--- src/rtl/multicycle_ctrl.sv ---
// multicycle_ctrl: per-instruction RV32I sequencer sharing one memory port between fetch and data access
module multicycle_ctrl #(
  parameter int TIMEOUT = 16,
  parameter int CNT_W = 32
) (
  input  logic             clk,
  input  logic             rst,
  input  logic [6:0]       opcode,
  input  logic             zero,
  input  logic             mem_ready,
  output logic             mem_req,
  output logic             iord,
  output logic             mem_read_en,
  output logic             mem_write_en,
  output logic             ir_write_en,
  output logic             pc_write_en,
  output logic             pc_src,
  output logic             reg_write_en,
  output logic             mem_to_reg,
  output logic             alu_src,
  output logic [1:0]       alu_op,
  output logic             jump,
  output logic             branch,
  output logic             instr_retired,
  output logic [CNT_W-1:0] retired_count,
  output logic             halted,
  output logic             illegal_op,
  output logic             bus_err
);
  typedef enum logic [2:0] {FETCH, DECODE, EXEC, MEM, WB, HALT} state_t;
  state_t state, nxt;
  logic [7:0] wcnt;
  logic [CNT_W-1:0] cnt;
  logic ill, berr, run, req, tmo, retire;
  logic is_r, is_i, is_ld, is_st, is_br, is_jal, legal, is_f, is_d, is_e, is_m, is_w;
  assign is_r = opcode == 7'b0110011;
  assign is_i = opcode == 7'b0010011;
  assign is_ld = opcode == 7'b0000011;
  assign is_st = opcode == 7'b0100011;
  assign is_br = opcode == 7'b1100011;
  assign is_jal = opcode == 7'b1101111;
  assign legal = is_r | is_i | is_ld | is_st | is_br | is_jal;
  assign is_f = state == FETCH;
  assign is_d = state == DECODE;
  assign is_e = state == EXEC;
  assign is_m = state == MEM;
  assign is_w = state == WB;
  assign run = !rst;
  assign req = is_f | is_m;
  // mem_ready on the final allowed wait cycle still completes the transfer
  assign tmo = req && !mem_ready && wcnt == 8'(TIMEOUT - 1);
  assign retire = (is_e && (is_br | is_jal)) || (is_m && is_st && mem_ready) || is_w;
  always_comb begin
    nxt = state;
    case (state)
      FETCH:   nxt = mem_ready ? DECODE : tmo ? HALT : FETCH;
      DECODE:  nxt = legal ? EXEC : HALT;
      EXEC:    nxt = (is_br | is_jal) ? FETCH : (is_ld | is_st) ? MEM : WB;
      MEM:     nxt = mem_ready ? (is_ld ? WB : FETCH) : tmo ? HALT : MEM;
      WB:      nxt = FETCH;
      default: nxt = HALT;
    endcase
  end
  always_ff @(posedge clk) begin
    if (rst) begin
      state <= FETCH;
      wcnt <= '0;
      cnt <= '0;
      ill <= 1'b0;
      berr <= 1'b0;
    end else begin
      state <= nxt;
      wcnt <= (nxt != state) ? 8'd0 : (req && !mem_ready) ? wcnt + 8'd1 : wcnt;
      cnt <= cnt + CNT_W'(retire);
      ill <= ill | (is_d & !legal);
      berr <= berr | tmo;
    end
  end
  assign mem_req = run && req;
  assign iord = run && is_m;
  assign mem_read_en = run && (is_f || (is_m && is_ld));
  assign mem_write_en = run && is_m && is_st;
  assign ir_write_en = run && is_f && mem_ready;
  assign pc_write_en = run && ((is_f && mem_ready) || (is_e && (is_jal || (is_br && zero))));
  assign pc_src = run && is_e && (is_br || is_jal);
  assign reg_write_en = run && ((is_e && is_jal) || is_w);
  assign mem_to_reg = run && is_w && is_ld;
  assign alu_src = run && ((is_e && (is_i || is_ld || is_st)) || is_m);
  assign alu_op = !run ? 2'b00 : (is_e && is_br) ? 2'b10 : alu_src ? 2'b01 : 2'b00;
  assign jump = run && is_e && is_jal;
  assign branch = run && is_e && is_br;
  assign instr_retired = run && retire;
  assign retired_count = run ? cnt : '0;
  assign halted = run && state == HALT;
  assign illegal_op = run && ill;
  assign bus_err = run && berr;
endmodule

--- config.mk ---
export PLATFORM = ihp-sg13g2
export DESIGN_NAME = multicycle_ctrl
export DESIGN_NICKNAME = d
export VERILOG_FILES = /design/src/rtl/multicycle_ctrl.sv
export SDC_FILE = /design/constraint.sdc
export NUM_CORES = 1
export LEC_CHECK = 0
export BUFFER_PORTS_ARGS = -buffer_cell sg13g2_buf_2
export CAP_MARGIN = 5
export CORE_ASPECT_RATIO = 1.5
export CORE_MARGIN = 20
export CORE_UTILIZATION = 35
export CTS_BUF_LIST = sg13g2_buf_8
export DETAILED_ROUTE_END_ITERATION = 10
export PLACE_DENSITY = 0.66
export SLEW_MARGIN = 15
export SYNTH_ARGS = -nofsm -noshare
export SYNTH_HDL_FRONTEND = slang
export SYNTH_SLANG_ARGS = --single-unit
--- constraint.sdc ---
create_clock -name clk -period 1.7 [get_ports clk]
set_clock_uncertainty 0.2 [all_clocks]
set_input_delay 0.17 -clock clk [delete_from_list [all_inputs] [get_ports clk]]
set_output_delay 0.17 -clock clk [all_outputs]
set_load 0.005 [all_outputs]
* Word-level counts from Yosys, hierarchy flattened
Index checks and enable logic that the tools add are counted.
Storage, ports and cells: bits in registers 45, input port bits 11, output and inout port bits 50, word-level logic and storage cells 90
Operators by class: $add $sub $neg 2, equality and inequality tests 13, multiplexer cells 13, bitwise gates (word level) 11, reductions and logical operators 46
Operators by type and width (number):
- adder 32 x 1 -> 32 bit | 1
- 2-to-1 mux 32 bit | 1
- logical AND 1 bit | 31
- 2-to-1 mux 3 bit | 8
- one-hot mux 3 bit (5 select lines) | 1
- == test 7 x 6 -> 1 bit (second input constant) | 2
- == test 7 bit (second input constant) | 2
- logical OR 1 bit | 10
- OR 1 bit | 10
- adder 8 x 1 -> 8 bit (second input constant) | 1
- == test 8 x 4 -> 1 bit (second input constant) | 1
- == test 7 x 2 -> 1 bit (second input constant) | 1
- == test 7 x 5 -> 1 bit (second input constant) | 1
- == test 3 x 2 -> 1 bit (second input constant) | 2
- == test 3 bit (second input constant) | 2
- 2-to-1 mux 2 bit | 2
- == test 3 x 1 -> 1 bit (second input constant) | 1
- logical NOT 1 bit | 3
- logical NOT 3 bit | 1
- inequality test 3 bit | 1
- OR reduction 2 bit | 1
- AND 1 bit | 1
- 2-to-1 mux 1 bit | 1

* Longest topological paths before layout
Gate-level depths: netlist of run 1.
depth after elaboration 10, depth in mapped cells 8, gate-level depth less buffers 5

* Worst setup path before layout of run 1
No wires, ideal clock.
path type flip-flop to flip-flop, start reg cnt[3], end reg cnt[26], library setup time 0.122 ns, arrival time 1.209 ns, required time 1.378 ns, path slack 0.169 ns, cell stages (with the launch flop) 6, buffers on the path 0, period minus slack after synthesis 1.531 ns, cell sequence dfrbpq_1 -> nand4_1 -> nor4_2 -> nand2_2 -> nor4_1 -> mux2_1
On the way: word-level cells in the longest chain between the ends 1
RTL lines:
- from (decl) | RTL line 33 | logic [CNT_W-1:0] cnt;
- from (signal assigned) | RTL line 74 | cnt <= cnt + CNT_W'(retire);
- adder 32 x 1 -> 32 bit | RTL line 74
No other way between the ends. A chain may end at the register's enable or synchronous reset.

* Worst setup path in the final report of run 1
start reg state[0], end reg cnt[12]
On the way: word-level cells in the longest chain between the ends 6, elaborated cells on any way between the ends 9, classes of those cells 1 x add/sub; 3 x eq/ne; 5 x reduce/logical
RTL lines:
- from (decl) | RTL line 31 | state_t state, nxt;
- from (signal assigned) | RTL line 72 | state <= nxt;
- == test 3 x 2 -> 1 bit | RTL line 46 | assign is_m = state == MEM;
- logical AND 1 bit (2 in a row) | RTL line 52 | assign retire = (is_e && (is_br | is_jal)) || (is_m && is_st && mem_ready) || is_w;
- logical OR 1 bit | RTL line 52
- logical OR 1 bit (*) | RTL line 52
- adder 32 x 1 -> 32 bit (*) | RTL line 74
Every way passes the cells marked *; elsewhere a longest branch is shown, timed or not.

==> impl_metrics.csv, run 1 <==
group,metric,value,unit
run_status,outcome,"finished, final reports clean",
pwr,total_power,2.262,mW
cts,cts.sinks,45,
cts,worstSkewPairLatency,0.17,ns
logic_synthesis,yosysWarnings,1,
routing,wirelength,10570,um
routing,postRouteAntennaNets,0,
finish,final_cells,488,
finish,drive_above_1_share,0.1783,
die,initial_utilization,0.3651,
logic_synthesis,synthFlopType,"dfrbpq_1",
placement,hpwlAfterDp,8606,um
cts,numCtsBuffers,9,
cts,clkTransAtPathRegs,0.03,ns
routing,post_drt_wl_per_cell,21.66,um
timing,fin_setup_tns,0,ns
grt,grt_max_degree,9,
setup_path,cp_slowest_cell,"dfrbpq_1",
placement,place.gp.congestion,0.5325,
logic_synthesis,syn-cell-area,5211,um^2
setup_path,startpoint_type,"register",
pwr,p_leak,508.4,nW
timing,slew_viol_final,0,
grt,antenna_found_initial,0,
routing,vias_per_cell,5.459,
pwr,max-vdd-ir-drop,4504,uV
grt,grt_util_metal4,0,
setup_path,crit_chain,"nor2b_1, and3_1, a221oi_1, buf_4, buf_1, nor4_1, mux2_1",
cts,htree_levels,3,
grt,grtUsagemetal3,0.07662,
setup_path,worstSetupEndpointType,"register",
grt,grt_pass1_vias,2623,
setup_path,path_buf_inv,2,
die,die_width,139.6,um
grt,grtUsagemetal2,0.1531,
setup_path,required,1.55,ns
setup_path,path_max_fanout,7,
die,core,14270,um^2
finish,nNetsFinal,498,
timing,max_slew_margin,0.8902,
timing,period_minus_slack,1.587,ns
finish,postLayoutCellArea,6517,um^2
logic_synthesis,synth-seq-cells,45,
setup_path,criticalPathCategory,"reg2reg",
logic_synthesis,ys_types,32,
finish,areaGrowthSynthToFinish,25.07,%
grt,grt_pass1_wl,16420,um
placement,dp.cells,474,
timing,clock.fmax,630.1,MHz
run,maxCapViolations,0,
logic_synthesis,syn_inst,351,
die,n_tap_cell,0,
timing,drv_fanout,0,
routing,drtPass1Iterations,4,
timing,setup_violations,0,
setup_path,critPathArrivalTime,1.44,ns
finish,antenna_cells,0,
cts,ctsHoldBuffers,0,
cts,clock_path_buffers,2,
timing,fin_crit_sh,0.9336,
logic_synthesis,synth-seq-area-share,0.4231,
timing,worst_pin_slew,0.2753,ns
routing,num_vias,2664,
placement,postPlaceCellArea,6252,um^2
die,dieHeight,189.4,um
die,die-area,26450,um^2
pwr,pwr_density_cell,347.1,nW/um^2
timing,finalWorstSetupSlack,0.1129,ns
min_path,worstHoldPathType,"in2reg",
setup_path,slowest_delay,0.23,ns
placement,place_worst_setup_slack,0.02263,ns
setup_path,critical_path.top_delay_family,"simple AND/OR/NAND/NOR gates",
grt,grt_busiest_layer,"Metal2",
routing,drt_iter0_markers,103,
grt,grt_overflow,0,
logic_synthesis,postSynthAreaPerCell,14.85,um^2
die,num_rows,38,
placement,io_buffers,60,
routing,drcViolationCount,0,
timing,finalHoldViolCount,0,
cts,root_buffer,"buf_8",
grt,grtUsageTotal,0.05510,
die,io_pins,61,
cts,cts_tree,"built",
## final timing paths
| check | endpoint | depth (start not counted) | slack (ns) | startpoint |
|---|---|---|---|---|
| setup / recovery | cnt[12] | 7 | 0.11 | state[0] |
| hold / removal | state[1] | 3 | 0.06 | rst |
| setup reg to reg | cnt[12] | 7 | 0.11 | state[0] |
| hold reg to reg | ill | 2 | 0.08 | ill |
## worst register-to-register path, stage by stage, from the launching register on
cell and delay, ns:
dfrbpq_1 0.23, nor2b_1 0.16, and3_1 0.17, a221oi_1 0.08, buf_4 0.12, buf_1 0.11
nor4_1 0.21, mux2_1 0.20
## where the power goes
group | internal, mW | total (mW) | switching (mW)
clock | 0.394 | 0.669 | 0.274
combinational | 0.0564 | 0.141 | 0.0845
sequential | 1.45 | 1.45 | 0.00687
total | 1.90 | 2.26 | 0.365
## area by class of cell
type | instances | area [um^2]
inverter | 17 | 92.53
multi-input combinational | 264 | 2731
fill | 894 | 7755
timing repair buffer | 105 | 934.4
sequential | 45 | 2205
clock buffer | 9 | 212.3
tie | 45 | 326.6
clock inverter | 3 | 16.33
## synthesized netlist by cell type, types with 2 or more instances
library cell,number,area [um^2]
nor2_1,56,406.4
dfrbpq_1,45,2204
nor2b_1,29,263.1
mux2_1,28,508.0
nor3_1,26,235.9
nand2_1,21,152.4
buf_1,20,145.2
nor4_1,18,196.0
inv_1,17,92.53
nand3_1,11,99.79
nand4_1,11,119.8
o21ai_1,10,90.72
a21oi_1,8,72.58
and2_1,6,54.43
or2_1,5,45.36
xnor2_1,5,72.58
xor2_1,5,72.58
a21o_1,4,50.80
and3_1,4,50.80
and4_1,4,58.06
or3_1,4,50.80
buf_2,3,27.22
nand2b_1,2,18.14
## logic make-up after synthesis
| group | Yosys count | synth area share |
|---|---|---|
| xor gates and xnor gates | 10 | 0.02786 |
| muxes | 28 | 0.09749 |
| DFF | 45 | 0.4231 |
| and+or+nand+nor | 203 | 0.3527 |
| buffers and inverters | 41 | 0.05362 |
| other | 1 | 0.001393 |
| AOI/OAI and AO/OA | 23 | 0.04387 |
## layout by cell type (no fill, tap or decap), types with 17 or more instances in the layout
master	netlist	final
nor2b_1	29	29
dfrbpq_1	45	45
nand2_1	21	21
inv_1	17	20
nor2_1	56	56
mux2_1	28	28
tiehi	1	45
buf_1	20	32
nor4_1	18	17
nor3_1	26	26
buf_2	3	69
## layer usage
layer / share of wire / up-vias / wire, um
Metal1: - / 1467 / -
Metal2: 0.58 / 1153 / 6127
Metal3: 0.40 / 44 / 4226
Metal4: 0.021 / 0 / 217
Metal5: 0 / - / 0
## repair_timing
action / 4_1_cts / 5_1_grt
setup endpoints to repair: 0 / 11
resized for setup: 0 / 2
setup buffers: 0 / 2
## flip-flops by register name, indices dropped and copies added, names as in the netlist
signal / cells
wcnt: 8
state: 3
berr: 1
ill: 1
cnt: 32
## per-stage QoR
stage	hold WS, ns	utilization
after global placement	0.07447	0.4381
after CTS	0.04799	0.4541
final	0.06467	0.4566
after detailed placement	0.07922	0.4381
after floorplan	0.05956	-
after global routing	0.06682	0.4566
(Power assumes the default switching activity.)
==> inputs of run 2 (changes only) <==
--- a/config.mk
+++ b/config.mk
@@ -5,14 +5,15 @@
 export SDC_FILE = /design/constraint.sdc
 export NUM_CORES = 1
 export LEC_CHECK = 0
-export BUFFER_PORTS_ARGS = -buffer_cell sg13g2_buf_2
+export BUFFER_PORTS_ARGS = -buffer_cell sg13g2_buf_4
 export CAP_MARGIN = 5
 export CORE_ASPECT_RATIO = 1.5
 export CORE_MARGIN = 20
-export CORE_UTILIZATION = 35
+export CORE_UTILIZATION = 58
 export CTS_BUF_LIST = sg13g2_buf_8
 export DETAILED_ROUTE_END_ITERATION = 10
-export PLACE_DENSITY = 0.66
+export MAX_ROUTING_LAYER = Metal4
+export PLACE_DENSITY = 0.95
 export SLEW_MARGIN = 15
 export SYNTH_ARGS = -nofsm -noshare
 export SYNTH_HDL_FRONTEND = slang
==> impl_metrics.csv, run 2 (same netlist as run 1, synthesis figures left out) <==
group,metric,value,unit
run_status,outcome,"finished, final reports clean",
setup_path,critPathArrivalTime,1.46,ns
finish,antenna_cells,0,
die,dieHeight,156.1,um
finish,mostFrequentLayoutCell,"buf_4",
grt,grt_max_degree,9,
setup_path,path_max_fanout,8,
grt,antenna_found_initial,0,
die,die_width,117.4,um
timing,slew_viol_final,0,
cts,worstSkewPairLatency,0.17,ns
timing,drv_fanout,0,
setup_path,worstSetupEndpointType,"register",
timing,clock.fmax,624.0,MHz
grt,grt_overflow,0,
timing,period_minus_slack,1.602,ns
timing,worst_pin_slew,0.2392,ns
finish,regMostFlops,"cnt",
die,io_pins,61,
routing,num_vias,2746,
pwr,swShare,0.1587,
placement,postPlaceCellArea,6486,um^2
pwr,p_sw,358.1,uW
grt,grt_pass1_vias,2738,
finish,nNetsFinal,489,
routing,drt-metal2-wl,6414,um
pwr,p_leak,164.1,nW
finish,largestRegisters,"cnt (32), wcnt (8), state (3)",
die,initial_utilization,0.5983,
die,n_tap_cell,0,
setup_path,criticalPathCategory,"reg2reg",
placement,hpwlAfterDp,8652,um
finish,multiInputGateArea,2731,um^2
setup_path,startpoint_type,"register",
setup_path,cp_slowest_cell,"dfrbpq_1",
setup_path,critical_path.top_delay_family,"simple AND/OR/NAND/NOR gates",
timing,rsz0062_at_grt,"no",
placement,place.gp.congestion,0.6212,
pwr,intPower,1.898,mW
routing,drcViolationCount,0,
cts,cts_tree,"built",
setup_path,slowest_delay,0.23,ns
pwr,p_seq_frac,0.644,
timing,fin_crit_sh,0.9426,
finish,fillers,389,
timing,fin_setup_tns,0,ns
timing,setup_violations,0,
cts,htree_levels,3,
finish,areaGrowthSynthToFinish,29.39,%
die,die-area,18320,um^2
timing,max_slew_margin,0.9046,
finish,largest_register_ffs,32,
pwr,max-vdd-ir-drop,2882,uV
finish,ff_latch_area,2206,um^2
placement,io_buffers,60,
finish,final_cell_mix,"63 x buf_4, 56 x nor2_1, 45 x tiehi",
routing,drt_iter0_markers,307,
run,maxCapViolations,0,
routing,postRouteAntennaNets,0,
setup_path,required,1.56,ns
cts,root_buffer,"buf_8",
routing,top_layer,"Metal4",
cts,clock_path_buffers,2,
routing,wl_metal3,3765,um
die,num_rows,30,
grt,grt_pass1_wl,17190,um
routing,wirelength,10600,um
die,core,8709,um^2
min_path,worstHoldPathType,"in2reg",
cts,cts.sinks,45,
timing,finalHoldViolCount,0,
routing,drtPass1Iterations,4,
setup_path,path_buf_inv,2,
routing,post_drt_wl_per_cell,22.12,um
finish,drive_above_1_share,0.1670,
cts,numCtsBuffers,9,
grt,grtUsageTotal,0.1163,
cts,clkTransAtPathRegs,0.03,ns
routing,routed-wl-metal4,414,um
finish,postLayoutCellArea,6742,um^2
routing,vias_per_cell,5.733,
pwr,power_frac_comb,0.063,
setup_path,crit_chain,"nor2b_1, and3_1, a221oi_1, buf_4, buf_1, nor4_1, mux2_1",
pwr,pwr_density_cell,334.7,nW/um^2
pwr,p_clk_frac,0.293,
-- run 2: worst paths after layout --
kind / from / to / slack, ns / depth (start not counted)
worst max-delay path: state[0] / cnt[12] / 0.1 / 7
worst min register to register: ill / ill / 0.08 / 2
worst min-delay path: rst / state[1] / 0.05 / 3
worst max register to register: state[0] / cnt[12] / 0.1 / 7
-- run 2: timing repair --
item / in CTS / in global routing
gates resized for setup: 0 / 2
endpoints found under the setup margin: 0 / 7
setup buffers: 0 / 1
hold buffers: 0 / 0
-- run 2: final cells by class --
type,count,share of cell area
multi-input combinational,264,0.4050
sequential,45,0.3272
timing repair buffer,96,0.1717
tie,45,0.04844
clock buffer,9,0.03149
inverter,17,0.01372
clock inverter,3,0.002422
-- run 2: worst reg2reg max path, stage by stage (launching register included) --
cell and delay [ns]:
dfrbpq_1 0.23, nor2b_1 0.15, and3_1 0.16, a221oi_1 0.08, buf_4 0.12, buf_1 0.15, nor4_1 0.21, mux2_1 0.19
-- run 2: through the flow --
stage | hold WS [ns] | setup WS, ns | util | std cells | power (mW)
after floorplan | 0.05956 | 0.1693 | - | 395 | 1.549
after global placement | 0.07006 | 0.05473 | 0.7448 | 466 | 1.599
after detailed placement | 0.07381 | 0.01066 | 0.7448 | 466 | 1.603
after CTS | 0.03962 | 0.04041 | 0.7710 | 478 | 2.266
after global routing | 0.05362 | 0.001843 | 0.7742 | 479 | 2.322
final | 0.05187 | 0.09752 | 0.7742 | 479 | 2.256
-- run 2: power groups by stage --
stage	Sequential [mW]	Clock [mW]	Combinational (mW)
detailed placement	1.46	0	0.138
global placement	1.46	0	0.134
finish	1.45	0.661	0.143
floorplan	1.46	0	0.0876
CTS	1.45	0.675	0.139
global route	1.45	0.711	0.159
-- run 2: metal layers --
layer | global-route usage | up-vias
Metal1 | - | 1448
Metal3 | 0.1030 | 84
Metal2 | 0.2499 | 1214
Metal5 | - | -
Metal4 | 0.0007926 | 0
==> inputs of run 3 (changes only) <==
--- a/config.mk
+++ b/config.mk
@@ -9,7 +9,7 @@
 export CAP_MARGIN = 5
 export CORE_ASPECT_RATIO = 1.5
 export CORE_MARGIN = 20
-export CORE_UTILIZATION = 58
+export CORE_UTILIZATION = 62
 export CTS_BUF_LIST = sg13g2_buf_8
 export DETAILED_ROUTE_END_ITERATION = 10
 export MAX_ROUTING_LAYER = Metal4
==> constraint.sdc (replaced) <==
create_clock -name clk -period 1.95 [get_ports clk]
set_clock_uncertainty 0.2 [all_clocks]
set_input_delay 0.195 -clock clk [delete_from_list [all_inputs] [get_ports clk]]
set_output_delay 0.195 -clock clk [all_outputs]
set_load 0.005 [all_outputs]
==> impl_metrics.csv, run 3 (same netlist as run 1, synthesis figures left out) <==
group,metric,value,unit
setup_path,critPathArrivalTime,1.63,ns
run,maxCapViolations,0,
cts,worstSkewPairLatency,0.17,ns
min_path,worstHoldPathType,"in2reg",
routing,wirelength,10580,um
setup_path,path_buf_inv,4,
setup_path,cp_slowest_cell,"dfrbpq_1",
cts,ctsResizeCount,0,
die,initial_utilization,0.6618,
grt,grt_pass1_vias,2614,
die,n_tap_cell,0,
routing,drt_iter0_markers,254,
finish,drive_above_1_share,0.1624,
timing,finalWorstSetupSlack,0.1708,ns
placement,place_worst_setup_slack,0.09017,ns
cts,clkTransAtPathRegs,0.03,ns
timing,fin_crit_sh,0.9124,
die,num_rows,28,
setup_path,required,1.80,ns
setup_path,worstSetupEndpointType,"register",
routing,drtPass1Iterations,4,
grt,grt_overflow,0,
die,die-area,17490,um^2
placement,io_buffers,60,
cts,root_buffer,"buf_8",
die,core,7875,um^2
placement,hpwlAfterDp,8449,um
cts,clock_path_buffers,2,
timing,setup_violations,0,
routing,num_vias,2758,
finish,largestRegisters,"cnt (32), wcnt (8), state (3)",
finish,antenna_cells,0,
pwr,max-vdd-ir-drop,3180,uV
setup_path,criticalPathCategory,"reg2reg",
finish,mostFrequentLayoutCell,"buf_4",
pwr,p_leak,119.4,nW
cts,htree_levels,3,
grt,grt_pass1_wl,17050,um
finish,final_cell_mix,"60 x buf_4, 56 x nor2_1, 45 x dfrbpq_1, 45 x tiehi, 29 x nor2b_1",
grt,antenna_found_initial,0,
finish,postLayoutCellArea,6675,um^2
die,die_width,114.9,um
finish,largest_register_ffs,32,
timing,clock.fmax,562.1,MHz
timing,drv_fanout,0,
timing,max_slew_margin,0.8711,
cts,numCtsBuffers,9,
timing,rsz0062_at_grt,"no",
placement,place.gp.congestion,0.6206,
die,dieHeight,152.3,um
routing,post_drt_wl_per_cell,22.31,um
routing,drcViolationCount,0,
timing,finalHoldViolCount,0,
cts,cts.sinks,45,
pwr,pwr_density_cell,295.4,nW/um^2
setup_path,crit_chain,"buf_1, or2_1, nor2_1, a221oi_1, buf_2, buf_1, buf_2, nor4_1, mux2_1",
timing,slew_viol_final,0,
setup_path,slowest_delay,0.23,ns
run_status,outcome,"finished, final reports clean",
setup_path,path_max_fanout,8,
routing,postRouteAntennaNets,0,
placement,postPlaceCellArea,6423,um^2
timing,fin_setup_tns,0,ns
setup_path,startpoint_type,"register",
routing,vias_per_cell,5.819,
pwr,total_power,1.972,mW
timing,worst_pin_slew,0.3232,ns
cts,cts_tree,"built",
finish,nNetsFinal,484,
grt,grtUsageTotal,0.1192,
grt,grt_max_degree,9,
finish,areaGrowthSynthToFinish,28.10,%
timing,period_minus_slack,1.779,ns
die,io_pins,61,
setup_path,critical_path.top_delay_family,"buffers and inverters",
finish,regMostFlops,"cnt",
[run 3: cell count changes in the layout (fill, tap and decap cells not counted)]
cell	delta
buf_1	-4
buf_2	+2
buf_4	-3
dfrbpq_1	+1
dfrbpq_2	-1
nor4_1	+1
nor4_2	-1
[run 3: path summary, 6_finish.rpt]
kind | start | endpoint | slack [ns] | depth (start not counted)
hold / removal | rst | state[1] | 0.06 | 3
hold reg to reg | ill | ill | 0.08 | 2
setup / recovery | state[0] | cnt[20] | 0.17 | 9
setup reg to reg | state[0] | cnt[20] | 0.17 | 9
[run 3: cell type report]
type / count / area, um^2
multi-input cells: 264 / 2720
flip-flops and latches: 45 / 2205
fillers: 309 / 1199
repair buffers: 91 / 1103
tie cells: 45 / 326.6
clock buffers: 9 / 212.3
inverters: 17 / 92.53
clock inverters: 3 / 16.33
[run 3: repair_timing]
item                                    4_1_cts  5_1_grt
hold buffers                                  0        0
hold endpoints to repair                      0        0
endpoints found under the setup margin        0        1
setup buffers                                 0        3
[run 3: worst reg2reg max path: stages, from the launching register on]
cell	delay (ns)
dfrbpq_1	0.23
buf_1	0.17
or2_1	0.16
nor2_1	0.09
a221oi_1	0.06
buf_2	0.12
buf_1	0.11
buf_2	0.12
nor4_1	0.19
mux2_1	0.20
[run 3: per-stage QoR]
step                utilization  std cells  hold WS (ns)
floorplan                     -        395       0.05956
global placement         0.8157        459       0.06966
detailed placement       0.8157        459       0.07128
CTS                      0.8447        471       0.05887
global route             0.8477        474       0.06579
finish                   0.8477        474       0.06481
[run 3: layer usage]
layer	vias to the layer above	track usage	routed length, um
Metal1	1443	-	-
Metal3	109	0.1087	3559
Metal2	1206	0.2496	6395
Metal5	-	-	0
Metal4	0	0.001572	619
[run 3: where the power goes]
part	internal, mW	total (mW)	switching [mW]
Clock	0.344	0.580	0.236
Sequential	1.26	1.27	0.00619
Combinational	0.0500	0.125	0.0752
Total	1.65	1.97	0.318
